File: config.mk
export PLATFORM = asap7
export DESIGN_NAME = hazard_ctl
export DESIGN_NICKNAME = d
export VERILOG_FILES = /design/src/rtl/hazard_pkg.sv /design/src/rtl/hazard_ctl_sb_bank.sv /design/src/rtl/hazard_ctl.sv
export SDC_FILE = /design/constraint.sdc
export NUM_CORES = 1
export LEC_CHECK = 0
export BUFFER_PORTS_ARGS = -buffer_cell BUFx2_ASAP7_75t_R
export CORE_UTILIZATION = 35
export CORNER = WC
export CTS_CLUSTER_DIAMETER = 50
export DETAILED_ROUTE_END_ITERATION = 7
export PLACE_DENSITY = 0.62
export SETUP_SLACK_MARGIN = 20.0
export SYNTH_ARGS = -nofsm -noshare
export SYNTH_HDL_FRONTEND = slang
export SYNTH_HIERARCHICAL = 1
export SYNTH_MINIMUM_KEEP_SIZE = 0
export SYNTH_SLANG_ARGS = --single-unit
File: constraint.sdc
# times in ps, capacitances in fF
create_clock -name clk -period 1180 [get_ports clk]
set_input_delay 118 -clock clk [delete_from_list [all_inputs] [get_ports clk]]
set_output_delay 118 -clock clk [all_outputs]
set_load 1 [all_outputs]
File: src/rtl/hazard_pkg.sv
// +----------------------------------------------------------------------------+
// | hazard_pkg : shared types, default latencies and class->latency helper       |
// | Revision   : 1.0                                                            |
// +----------------------------------------------------------------------------+
`default_nettype none

package hazard_pkg;

  localparam int LAT_ALU_DEF  = 2;
  localparam int LAT_LOAD_DEF = 3;
  localparam int LAT_FPU_DEF  = 4;
  localparam int LAT_FDIV_DEF = 12;

  typedef enum logic [2:0] {
    HZ_NONE = 3'd0,
    HZ_ALU  = 3'd1,
    HZ_LOAD = 3'd2,
    HZ_FPU  = 3'd3,
    HZ_FDIV = 3'd4
  } hz_class_t;

  typedef enum logic [1:0] {
    CAUSE_NONE   = 2'd0,
    CAUSE_DATA   = 2'd1,
    CAUSE_STRUCT = 2'd2,
    CAUSE_EXT    = 2'd3
  } hz_cause_t;

  function automatic int lat_of(input hz_class_t c,
                                input int la = LAT_ALU_DEF,
                                input int ll = LAT_LOAD_DEF,
                                input int lf = LAT_FPU_DEF,
                                input int ld = LAT_FDIV_DEF);
    int l;
    case (c)
      HZ_ALU:  l = la;
      HZ_LOAD: l = ll;
      HZ_FPU:  l = lf;
      HZ_FDIV: l = ld;
      default: l = 0;
    endcase
    return l;
  endfunction

endpackage

`default_nettype wire

File: src/rtl/hazard_ctl_sb_bank.sv
// +----------------------------------------------------------------------------+
// | sb_bank : 32-entry pending-write scoreboard (countdown + ALU flag per entry) |
// | Optional feature macro: FWD_ALU_EN (ALU result one cycle old reads ready)    |
// | Revision: 1.0                                                              |
// +----------------------------------------------------------------------------+
`default_nettype none

module sb_bank #(
  parameter int CW      = 4,
  parameter int LAT_ALU = 2,
  parameter bit MASK_X0 = 1'b1
) (
  input  logic          clk,
  input  logic          rst_n,
  input  logic          i_tick,
  input  logic          i_set,
  input  logic [4:0]    i_set_idx,
  input  logic [CW-1:0] i_set_cnt,
  input  logic          i_set_alu,
  output logic [CW-1:0] o_set_cnt,
  input  logic [4:0]    i_ra_idx,
  output logic          o_ra_rdy,
  input  logic [4:0]    i_rb_idx,
  output logic          o_rb_rdy
);

`ifdef FWD_ALU_EN
  localparam bit c_fwd_alu = 1'b1;
`else
  localparam bit c_fwd_alu = 1'b0;
`endif

  logic [CW-1:0] w_cnt [32];
  logic          w_alu [32];

  for (genvar k = 0; k < 32; k++) begin : g_entry
    if (MASK_X0 && k == 0) begin : g_zero
      assign w_cnt[k] = '0;
      assign w_alu[k] = 1'b0;
    end else begin : g_live
      logic [CW-1:0] r_cnt;
      logic          r_alu;

      // A new producer overrides the countdown in the same cycle.
      always_ff @(posedge clk or negedge rst_n) begin
        if (!rst_n) begin
          r_cnt <= '0;
          r_alu <= 1'b0;
        end else if (i_tick) begin
          if (i_set && i_set_idx == 5'(k)) begin
            r_cnt <= i_set_cnt;
            r_alu <= i_set_alu;
          end else if (r_cnt != '0) begin
            r_cnt <= r_cnt - CW'(1);
          end
        end
      end

      assign w_cnt[k] = r_cnt;
      assign w_alu[k] = r_alu;
    end
  end

  assign o_set_cnt = w_cnt[i_set_idx];
  assign o_ra_rdy  = (w_cnt[i_ra_idx] == '0) |
                     (c_fwd_alu & w_alu[i_ra_idx] & (w_cnt[i_ra_idx] == CW'(LAT_ALU)));
  assign o_rb_rdy  = (w_cnt[i_rb_idx] == '0) |
                     (c_fwd_alu & w_alu[i_rb_idx] & (w_cnt[i_rb_idx] == CW'(LAT_ALU)));

endmodule

`default_nettype wire

File: src/rtl/hazard_ctl.sv
// +----------------------------------------------------------------------------+
// | hazard_ctl : decode-stage issue scheduler (RAW/WAW, writeback port, FDIV)    |
// | Optional feature macro: FWD_ALU_EN (handled inside sb_bank)                 |
// | Revision   : 1.0                                                            |
// +----------------------------------------------------------------------------+
`default_nettype none

module hazard_ctl
  import hazard_pkg::*;
#(
  parameter int LAT_ALU  = LAT_ALU_DEF,
  parameter int LAT_LOAD = LAT_LOAD_DEF,
  parameter int LAT_FPU  = LAT_FPU_DEF,
  parameter int LAT_FDIV = LAT_FDIV_DEF
) (
  input  logic       clk,
  input  logic       rst_n,
  input  logic       id_valid,
  input  hz_class_t  id_class,
  input  logic [4:0] id_rs1,
  input  logic       id_rs1_f,
  input  logic       id_use_rs1,
  input  logic [4:0] id_rs2,
  input  logic       id_rs2_f,
  input  logic       id_use_rs2,
  input  logic [4:0] id_rd,
  input  logic       id_rwe,
  input  logic       id_fwe,
  input  logic       ext_stall,
  output logic       n_stall,
  output logic       issue,
  output hz_cause_t  stall_why,
  output logic       fdiv_busy
);

  localparam int c_cw = $clog2(LAT_FDIV + 1);

  logic [c_cw-1:0]     w_lat, w_lat_p1, w_i_rd_cnt, w_f_rd_cnt;
  logic                w_adv, w_prod, w_wb_set;
  logic                w_i_rdy_a, w_i_rdy_b, w_f_rdy_a, w_f_rdy_b;
  logic                w_rdy1, w_rdy2, w_raw, w_waw, w_data, w_struct;
  logic [LAT_FDIV:1]   r_rsv, w_rsv_nxt;
  logic [LAT_FDIV+1:1] w_rsv_ext;
  logic [c_cw-1:0]     r_fdiv_cnt;

  assign w_adv    = ~ext_stall;
  assign w_lat    = c_cw'(lat_of(id_class, LAT_ALU, LAT_LOAD, LAT_FPU, LAT_FDIV));
  assign w_lat_p1 = w_lat + c_cw'(1);
  assign w_prod   = (id_rwe | id_fwe) & (id_class != HZ_NONE);
  assign w_wb_set = issue & w_prod;

  sb_bank #(.CW(c_cw), .LAT_ALU(LAT_ALU), .MASK_X0(1'b1)) u_int_sb (
    .clk       (clk),
    .rst_n     (rst_n),
    .i_tick    (w_adv),
    .i_set     (w_wb_set & id_rwe),
    .i_set_idx (id_rd),
    .i_set_cnt (w_lat),
    .i_set_alu (id_class == HZ_ALU),
    .o_set_cnt (w_i_rd_cnt),
    .i_ra_idx  (id_rs1),
    .o_ra_rdy  (w_i_rdy_a),
    .i_rb_idx  (id_rs2),
    .o_rb_rdy  (w_i_rdy_b)
  );

  sb_bank #(.CW(c_cw), .LAT_ALU(LAT_ALU), .MASK_X0(1'b0)) u_flt_sb (
    .clk       (clk),
    .rst_n     (rst_n),
    .i_tick    (w_adv),
    .i_set     (w_wb_set & id_fwe),
    .i_set_idx (id_rd),
    .i_set_cnt (w_lat),
    .i_set_alu (id_class == HZ_ALU),
    .o_set_cnt (w_f_rd_cnt),
    .i_ra_idx  (id_rs1),
    .o_ra_rdy  (w_f_rdy_a),
    .i_rb_idx  (id_rs2),
    .o_rb_rdy  (w_f_rdy_b)
  );

  assign w_rdy1 = id_rs1_f ? w_f_rdy_a : w_i_rdy_a;
  assign w_rdy2 = id_rs2_f ? w_f_rdy_b : w_i_rdy_b;
  assign w_raw  = (id_use_rs1 & ~w_rdy1) | (id_use_rs2 & ~w_rdy2);
  assign w_waw  = w_prod & ((id_rwe & (w_i_rd_cnt > w_lat)) |
                            (id_fwe & (w_f_rd_cnt > w_lat)));
  assign w_data = w_raw | w_waw;

  // Top slot is a constant 0 so the longest class never sees a conflict beyond the window.
  assign w_rsv_ext = {1'b0, r_rsv};
  assign fdiv_busy = (r_fdiv_cnt != '0);
  assign w_struct  = (w_prod & w_rsv_ext[w_lat_p1]) | ((id_class == HZ_FDIV) & fdiv_busy);

  assign n_stall = ~ext_stall & ~(id_valid & (w_data | w_struct));
  assign issue   = id_valid & n_stall;

  always_comb begin
    stall_why = CAUSE_NONE;
    if (ext_stall)
      stall_why = CAUSE_EXT;
    else if (id_valid & w_data)
      stall_why = CAUSE_DATA;
    else if (id_valid & w_struct)
      stall_why = CAUSE_STRUCT;
  end

  always_comb begin
    w_rsv_nxt = '0;
    for (int i = 1; i <= LAT_FDIV; i++) begin
      w_rsv_nxt[i] = w_rsv_ext[i+1] | (w_wb_set & (w_lat == c_cw'(i)));
    end
  end

  always_ff @(posedge clk or negedge rst_n) begin
    if (!rst_n) begin
      r_rsv      <= '0;
      r_fdiv_cnt <= '0;
    end else if (w_adv) begin
      r_rsv <= w_rsv_nxt;
      if (issue && id_class == HZ_FDIV)
        r_fdiv_cnt <= c_cw'(LAT_FDIV);
      else if (r_fdiv_cnt != '0)
        r_fdiv_cnt <= r_fdiv_cnt - c_cw'(1);
    end
  end

endmodule

`default_nettype wire
==> results of run 1 <==
worst max-delay path, stage by stage (launching register included):
cell and delay (ps):
DFFASRHQNx1 121, INVx1 37, OA211x2 55, OR3x1 51, AND3x1 28, OR4x1 57
OA21x2 31, AO21x1 39, OR2x4 50, AO21x1 31, OA211x2 52, OA211x2 49
OR4x2 79, NOR2x2 22, AND2x2 56, BUFx2 55, AND3x1 43, BUFx3 43
AND2x2 52, AOI211x1 28, AO32x1 54, AO22x1 39
layer usage:
layer / vias up / global-route usage (%) / share of wire [%]
M1: 9855 / - / -
M2: 15900 / 25.6 / 38
M3: 2216 / 19.9 / 48
M4: 146 / 2.30 / 12
M5: 2 / 1.49 / 2.0
M6: 0 / 0 / 0.021
M7: - / 0 / 0
power breakdown:
group	total (mW)	internal, mW	leakage [nW]	switching [mW]
Clock	0.182	0.100	159	0.0823
Sequential	0.308	0.227	563	0.0801
Combinational	0.392	0.206	2700	0.183
final timing paths:
path / from / to / cells after the start
setup / recovery: u_flt_sb/g_entry[18].g_live.r_cnt[0] / u_int_sb/g_entry[16].g_live.r_cnt[1] / 21
hold / removal: rst_n / u_flt_sb/g_entry[27].g_live.r_cnt[0] / 2
setup reg to reg: u_flt_sb/g_entry[18].g_live.r_cnt[0] / u_int_sb/g_entry[16].g_live.r_cnt[1] / 21
hold reg to reg: r_rsv[9] / r_rsv[8] / 1
max in group asynchronous: rst_n / u_int_sb/g_entry[11].g_live.r_cnt[3] / 3
min in group clk: id_valid / r_fdiv_cnt[3] / 4
flip-flops by register name, indices dropped and copies added, names as in the netlist:
register	cells
r_fdiv_cnt	4
r_rsv	12
u_flt_sb/g_entry.g_live.r_cnt	128
u_int_sb/g_entry.g_live.r_cnt	124
per-stage QoR:
stage / area (sq um) / total power [mW] / std cells / setup WS [ps] / util (%)
after global routing: 348 / 0.911 / 3141 / 66.5 / 37.1
after CTS: 348 / 0.877 / 3141 / 99.8 / 37.1
after global placement: 340 / 0.694 / 3109 / 22.7 / 36.3
final: 348 / 0.882 / 3141 / 89.1 / 37.1
after detailed placement: 340 / 0.694 / 3109 / 22.5 / 36.3
after floorplan: 342 / 0.647 / 2969 / 56.6 / -
cell type report:
class	instances	share of cell area (%)
Clock inverter	3	0.155
Sequential cell	268	29.2
Timing Repair Buffer	126	3.27
Multi-Input combinational cell	1911	56.2
Inverter	254	3.33
Tap cell	283	2.37
Clock buffer	28	2.06
Tie cell	268	3.37
==> flow_summary.ini, run 1 <==
[cells_and_area]
area_growth_pct = 5.22
final_cell_mix = AO21x1, DFFASRHQNx1, TIEHIx1
multi_input_area_sq_um = 195
mostFrequentLayoutCell = AO21x1
drive_gt1_share_pct = 21.7
fin_nets = 2876
fillers = 4665
antenna_cells = 0
area.sequential_sq_um = 102

[route]
wl_per_cell_um = 3.01
dr_wl_m3_mm = 4.51
drt-m2-wl_mm = 3.61
num_vias = 28200
ant_nets = 0
wl_mm = 9.44
first_iter_violations = 973
route.detailed.drc = 0
via_per_inst = 8.96
drt-pass1-iter-count = 6
route.m4.wl_mm = 1.13

[timing]
rsz0062_at_grt = no
timing.hold.ws_ps = 23.3
setup_viol = 0
slew_violations = 0
maxSlewHeadroom_pct = 10.3
setup_tns_ps = 0
hold_viol_final = 0
period_needed_ps = 1091
finClkSkew_ps = 13.0
fmax_mhz = 917
finalCritPeriodShare_pct = 92.4
tightest_slew_ps = 287

[clock_tree]
cts_buffer_depth = 3
clock-root-buffer = BUFx8
cts_buffers = 19
worstSkewPairLatency_ps = 131
ctsResizeCount = 0
cts.sinks = 268
clk_pin_slew_ps = 22
cts_setup_buffers = 0
cts_tree = built
htreeDepth = 1
hold_buffers = 1

[pwr]
p_leak_nw = 3420
p_per_area_nw_per_um2 = 2540
peakVddDrop_mv = 0.977

[floorplanning]
die-area_sq_um = 1070
start_util_pct = 35.3
die_height_um = 32.7
rows = 113
core-area_sq_um = 936
die_w_um = 32.7
io_pins = 33

[global_routing]
grt_use_total_pct = 10.1
overflow = 0
grt_max_degree = 89
grt_first_pass_wirelength_mm = 13.8
grt_pass1_vias = 23000

[synthesis]
syn_area_per_cell_sq_um = 0.122
syn-cell-area_sq_um = 330
synth_cells = 2704
yosys_warnings = 34

[setup_path]
crit_type = reg2reg
cp-start-kind = flip-flop
cp-end-kind = flip-flop
ff2ff_setup_slack_ps = 89
worst-path-max-fanout = 9
worst_ep_arrival_time_ps = 1205
worst_ep_required_time_ps = 1295

[flow_run]
maxCapViolations = 0

[hold_path]
hp-class = in2async

[placement]
routabilityCongestion = 0.630
dp_hpwl_mm = 6.57
numPortBuffers = 32

[status]
status = finished, final reports clean
(Power assumes the default switching activity.)
==> inputs of run 2 (changes only) <==
--- a/config.mk
+++ b/config.mk
@@ -5,6 +5,7 @@
 export SDC_FILE = /design/constraint.sdc
 export NUM_CORES = 1
 export LEC_CHECK = 0
+export ABC_AREA = 1
 export BUFFER_PORTS_ARGS = -buffer_cell BUFx2_ASAP7_75t_R
 export CORE_UTILIZATION = 35
 export CORNER = WC
==> run 2 against run 1 <==
Core utilization increased by 0.31 points; routed wire length decreased by 4.9%; total power up 42%; maximum frequency is 6.2% higher; combinational power grew 69%; clock-buffer cell count unchanged; critical path depth unchanged; non-clock buffer count decreased by 32; clock power increased by 4%; largest cell class unchanged.
==> flow_summary.ini, run 2 <==
[global_routing]
grt_use_total_pct = 9.68
grt_pass1_vias = 22100
overflow = 0
grt_max_degree = 62
grt_first_pass_wirelength_mm = 13.1

[floorplanning]
io_pins = 33
die_w_um = 33.0
die_height_um = 33.0
rows = 114
die-area_sq_um = 1090
start_util_pct = 35.3
core-area_sq_um = 952

[cells_and_area]
reg_top3 = u_flt_sb/g_entry.g_live.r_cnt x128, u_int_sb/g_entry.g_live.r_cnt x124, r_rsv x12
largest_reg_flops = 128
largest-register = u_flt_sb/g_entry.g_live.r_cnt
fillers = 4834
area.sequential_sq_um = 102
drive_gt1_share_pct = 18.5
fin_nets = 3013
mostFrequentLayoutCell = INVx1
antenna_cells = 0
multi_input_area_sq_um = 200
final_cell_mix = INVx1, NAND2x1, DFFASRHQNx1, TIEHIx1, OAI21x1
area_growth_pct = 6.19

[route]
drt-pass1-iter-count = 4
num_vias = 26400
ant_nets = 0
wl_per_cell_um = 2.73
route.detailed.drc = 0
wl_mm = 8.98
via_per_inst = 8.03
first_iter_violations = 494

[synthesis]
synth.area.top_cells = DFFASRHQNx1, NAND2x1, OAI21x1, OA21x2, NOR2x1
synth_cells = 2786
async_reset_ff_share_pct = 100
yosys_warnings = 34
yosysMostFrequentCell = INVx1
yosys.area.top_type = DFFASRHQNx1
synth_top_area_share_pct = 30.3
ys_types = 45
synthTopCellsByCount = INVx1, NAND2x1, DFFASRHQNx1
syn_area_per_cell_sq_um = 0.121
syn-cell-area_sq_um = 336
synthFlopType = DFFASRHQNx1
ys_ff_latch = 268
yosysSeqAreaShare_pct = 30.3

[setup_path]
crit_path_cell_trace = BUFx2 > NOR2x2 > AO22x1 > OAI21x1 > AND3x1 > AOI22x1 > OR2x2 > AOI21x1 > NOR2x1 > OAI21x1 > NAND2x1 > AOI21x1 > AND4x1 > AND3x1 > INVx1 > NOR2x2 > AND3x1 > OA21x2 > OA21x2 > OAI21x1 > OAI21x1
crit_top_cell = OAI21x1
worst_ep_required_time_ps = 1270
worst_ep_arrival_time_ps = 1117
cp-start-kind = input port
cp-end-kind = flip-flop
worst-path-max-fanout = 28
crit_type = in2reg
slowest_delay_ps = 113
critPathSlowestCell = NOR2x2

[clock_tree]
clk_pin_slew_ps = 23
htreeDepth = 1
clock-root-buffer = BUFx8
ctsResizeCount = 0
hold_buffers = 1
cts.sinks = 268
cts_setup_buffers = 0
worstSkewPairLatency_ps = 135
cts_tree = built
cts_buffers = 20
cts_buffer_depth = 3

[pwr]
p_leak_nw = 3310
p_per_area_nw_per_um2 = 3520
peakVddDrop_mv = 1.18

[placement]
numPortBuffers = 32
routabilityCongestion = 0.618
dp_hpwl_mm = 6.54

[timing]
rsz0062_at_grt = no
maxSlewHeadroom_pct = 23.3
slew_violations = 0
setup_viol = 0
finalCritPeriodShare_pct = 87.0
setup_tns_ps = 0
finClkSkew_ps = 15.5
period_needed_ps = 1027
fmax_mhz = 974
tightest_slew_ps = 245
timing.hold.ws_ps = 18.6
hold_viol_final = 0

[status]
status = finished, final reports clean

[hold_path]
hp-class = in2async

[flow_run]
maxCapViolations = 0
==> run 2: cell count changes in the layout (fill, tap and decap cells not counted), sizes merged, moves of 82 or more <==
cell / delta
AO21: -123
AND4: -82
NAND2: +133
INV: +163
OAI21: +147
AND3: -117
OA21: +101
OA211: -175
NOR2: +172
==> run 2: critical path, delay by kind of cell <==
kind	cells	cell delay, ps
buffers and inverters	2	113
AOI/OAI and AO/OA	10	342
and+or+nand+nor	9	516
==> run 2: path summary, 6_finish.rpt <==
path / startpoint / endpoint / slack (ps) / cells after the start
worst max register to register: u_flt_sb/g_entry[9].g_live.r_cnt[1] / u_int_sb/g_entry[1].g_live.r_cnt[0] / 180 / 21
worst min register to register: r_rsv[8] / r_rsv[7] / 84 / 1
worst max-delay path: id_rd[1] / u_int_sb/g_entry[1].g_live.r_cnt[0] / 153 / 21
min in group clk: ext_stall / r_fdiv_cnt[2] / 56 / 3
worst min-delay path: rst_n / u_int_sb/g_entry[12].g_live.r_cnt[3] / 19 / 2
max in group asynchronous: rst_n / u_flt_sb/g_entry[0].g_live.r_cnt[3] / 857 / 4
==> run 2: kinds of logic (layout without fill, tap and decap cells) <==
family | Yosys count | in the layout | synth area share, %
xor gates and xnor gates | 1 | 1 | 0.0478
AOI/OAI and AO/OA | 1064 | 1064 | 36.1
other | 3 | 268 | 0.0391
buffers and inverters | 597 | 543 | 10.2
DFF | 268 | 268 | 30.3
and+or+nand+nor | 853 | 853 | 23.4
==> run 2: stage by stage <==
step                      util (%)  instance area [sq um]  instances  total power [mW]  worst slack, ps
after global placement        36.6                    348       3248              1.06             53.1
final                         37.4                    357       3283              1.26              153
after CTS                     37.4                    357       3283              1.25              177
after floorplan                  -                    347       3051             0.978              217
after global routing          37.4                    357       3283              1.30              135
after detailed placement      36.6                    348       3248              1.06             46.6
==> run 2: layout make-up <==
class                      count  share of cell area [%]
timing repair buffer          94                    2.16
clock buffer                  28                    2.04
tap                          286                    2.34
tie                          268                    3.29
sequential                   268                    28.5
inverter                     415                    5.37
multi-input combinational   1918                    56.0
clock inverter                 6                   0.290
==> run 2: report_power, final <==
part           internal [mW]  switching (mW)  leakage (nW)
Sequential             0.301           0.102           602
Combinational          0.308           0.352          2540
Clock                  0.103          0.0858           167
Total                  0.712           0.540          3310
==> run 2: per-layer routing <==
| layer | vias to the layer above | track usage [%] | wire, um |
|---|---|---|---|
| M7 | - | 0 | 0 |
| M1 | 9491 | - | - |
| M5 | 2 | 1.13 | 144 |
| M3 | 1623 | 20.3 | 4510 |
| M4 | 113 | 1.68 | 808 |
| M6 | 0 | 0 | 1 |
| M2 | 15100 | 23.8 | 3510 |
==> inputs of run 3 (changes only) <==
--- a/config.mk
+++ b/config.mk
@@ -9,6 +9,7 @@
 export BUFFER_PORTS_ARGS = -buffer_cell BUFx2_ASAP7_75t_R
 export CORE_UTILIZATION = 35
 export CORNER = WC
+export CTS_BUF_LIST = BUFx16f_ASAP7_75t_R
 export CTS_CLUSTER_DIAMETER = 50
 export DETAILED_ROUTE_END_ITERATION = 7
 export PLACE_DENSITY = 0.62
==> run 3 against run 2 <==
Sequential share of layout area barely moved; clock power hardly changed; via count is 0.57% lower; setup slack worse by 24 ps; routed wire length is 0.32% lower; sequential power about the same.
==> flow_summary.ini, run 3 (synthesis results as in run 2) <==
[route]
num_vias = 26200
wl_mm = 8.95
via_per_inst = 7.99
drt-pass1-iter-count = 6
ant_nets = 0
route.detailed.drc = 0
wl_per_cell_um = 2.73
first_iter_violations = 564

[clock_tree]
ctsResizeCount = 0
cts_tree = built
worstSkewPairLatency_ps = 107
cts.sinks = 268
cts_buffer_depth = 3
hold_buffers = 0
clk_pin_slew_ps = 22
cts_setup_buffers = 0
clock-root-buffer = BUFx16f
htreeDepth = 1
cts_buffers = 20

[cells_and_area]
reg_top3 = u_flt_sb/g_entry.g_live.r_cnt x128, u_int_sb/g_entry.g_live.r_cnt x124, r_rsv x12
largest-register = u_flt_sb/g_entry.g_live.r_cnt
area.sequential_sq_um = 102
fillers = 4840
largest_reg_flops = 128
final_cell_mix = INVx1, NAND2x1, DFFASRHQNx1, TIEHIx1, OAI21x1
area_growth_pct = 6.12
stdcell_area_sq_um = 356
fin_nets = 3012
drive_gt1_share_pct = 18.4
antenna_cells = 0
mostFrequentLayoutCell = INVx1
multi_input_area_sq_um = 200

[hold_path]
hp-class = in2async

[timing]
fmax_mhz = 952
period_needed_ps = 1051
setup_tns_ps = 0
rsz0062_at_grt = no
finClkSkew_ps = 12.9
finalCritPeriodShare_pct = 89.1
slew_violations = 0
setup_viol = 0
tightest_slew_ps = 250
hold_viol_final = 0
maxSlewHeadroom_pct = 21.9
timing.hold.ws_ps = 22.9

[pwr]
power_switching_mw = 0.541
pwr-share-seq_pct = 32.3
p_leak_nw = 3300
p_per_area_nw_per_um2 = 3510
peakVddDrop_mv = 1.22
comb_power_share_pct = 52.9
clkPwrFrac_pct = 14.9
p_sw_share_pct = 43.2
p_int_mw = 0.708

[flow_run]
maxCapViolations = 0

[global_routing]
grt_pass1_vias = 22100
grt_use_total_pct = 9.68
grt_max_degree = 62
grt_first_pass_wirelength_mm = 13.1
overflow = 0

[setup_path]
crit_type = in2reg
worst-path-max-fanout = 28
cp-start-kind = input port
worst_ep_arrival_time_ps = 1114
worst_ep_required_time_ps = 1243
cp-end-kind = flip-flop

[placement]
numPortBuffers = 32
routabilityCongestion = 0.618
dp_hpwl_mm = 6.54
place_area_sq_um = 348

[status]
status = finished, final reports clean

[floorplanning]
rows = 114
io_pins = 33
core-area_sq_um = 952
start_util_pct = 35.3
die_w_um = 33.0
die_height_um = 33.0
die-area_sq_um = 1090
run 3: changes by cell type in the layout (fill, tap and decap cells not counted), sizes merged:
| cell | previous run | this run |
|---|---|---|
| BUF | 122 | 114 |
| INV | 419 | 426 |
run 3: power by group through the flow:
stage	registers (mW)	clock network, mW	logic (mW)
6_report	0.404	0.186	0.662
2_1_floorplan	0.383	0	0.595
4_1_cts	0.403	0.189	0.657
3_5_place_dp	0.404	0	0.656
5_1_grt	0.410	0.196	0.693
3_3_place_gp	0.406	0	0.654
run 3: layout make-up:
| cell class | instances | share of cell area (%) |
|---|---|---|
| clock buffer | 21 | 1.89 |
| multi-input combinational | 1918 | 56.1 |
| tie | 268 | 3.29 |
| tap | 286 | 2.34 |
| sequential | 268 | 28.5 |
| clock inverter | 13 | 0.393 |
| inverter | 415 | 5.37 |
| timing repair buffer | 93 | 2.14 |
run 3: worst paths after layout:
kind | slack [ps] | startpoint | cells after the start | endpoint
setup / recovery | 129 | id_rd[1] | 21 | u_int_sb/g_entry[1].g_live.r_cnt[0]
hold / removal | 23 | rst_n | 1 | u_int_sb/g_entry[12].g_live.r_cnt[3]
setup reg to reg | 182 | u_flt_sb/g_entry[9].g_live.r_cnt[1] | 21 | u_int_sb/g_entry[1].g_live.r_cnt[0]
hold reg to reg | 84 | r_rsv[8] | 1 | r_rsv[7]
max in group asynchronous | 858 | rst_n | 3 | u_flt_sb/g_entry[0].g_live.r_cnt[3]
min in group clk | 84 | r_rsv[8] | 1 | r_rsv[7]
run 3: layer usage:
layer  GRT usage (%)  routed length (um)  up-vias
M1                 -                   -     9489
M3              20.3                4520     1572
M2              23.8                3490    15100
M6                 0                   0        0
M4              1.68                 795      102
M7                 0                   0        -
M5              1.15                 143        0
run 3: stage by stage:
stage	utilization, %	total power, mW	setup slack, ps	cells
3_3_place_gp	36.6	1.06	53.1	3248
2_1_floorplan	-	0.978	217	3051
5_1_grt	37.4	1.30	107	3282
4_1_cts	37.4	1.25	150	3282
3_5_place_dp	36.6	1.06	46.6	3248
6_report	37.4	1.25	129	3282
run 3: worst max-delay path: stages:
cell	delay, ps
BUFx2	73
NOR2x2	113
AO22x1	78
OAI21x1	21
AND2x2	38
AO21x1	31
NAND2x1	30
NAND2x1	34
OAI21x1	23
OAI21x1	36
NAND2x1	21
AOI21x1	23
AND4x1	62
AND3x1	79
INVx1	39
NOR2x2	44
AND3x1	79
OA21x2	60
OA21x2	44
OAI21x1	21
OAI21x1	17
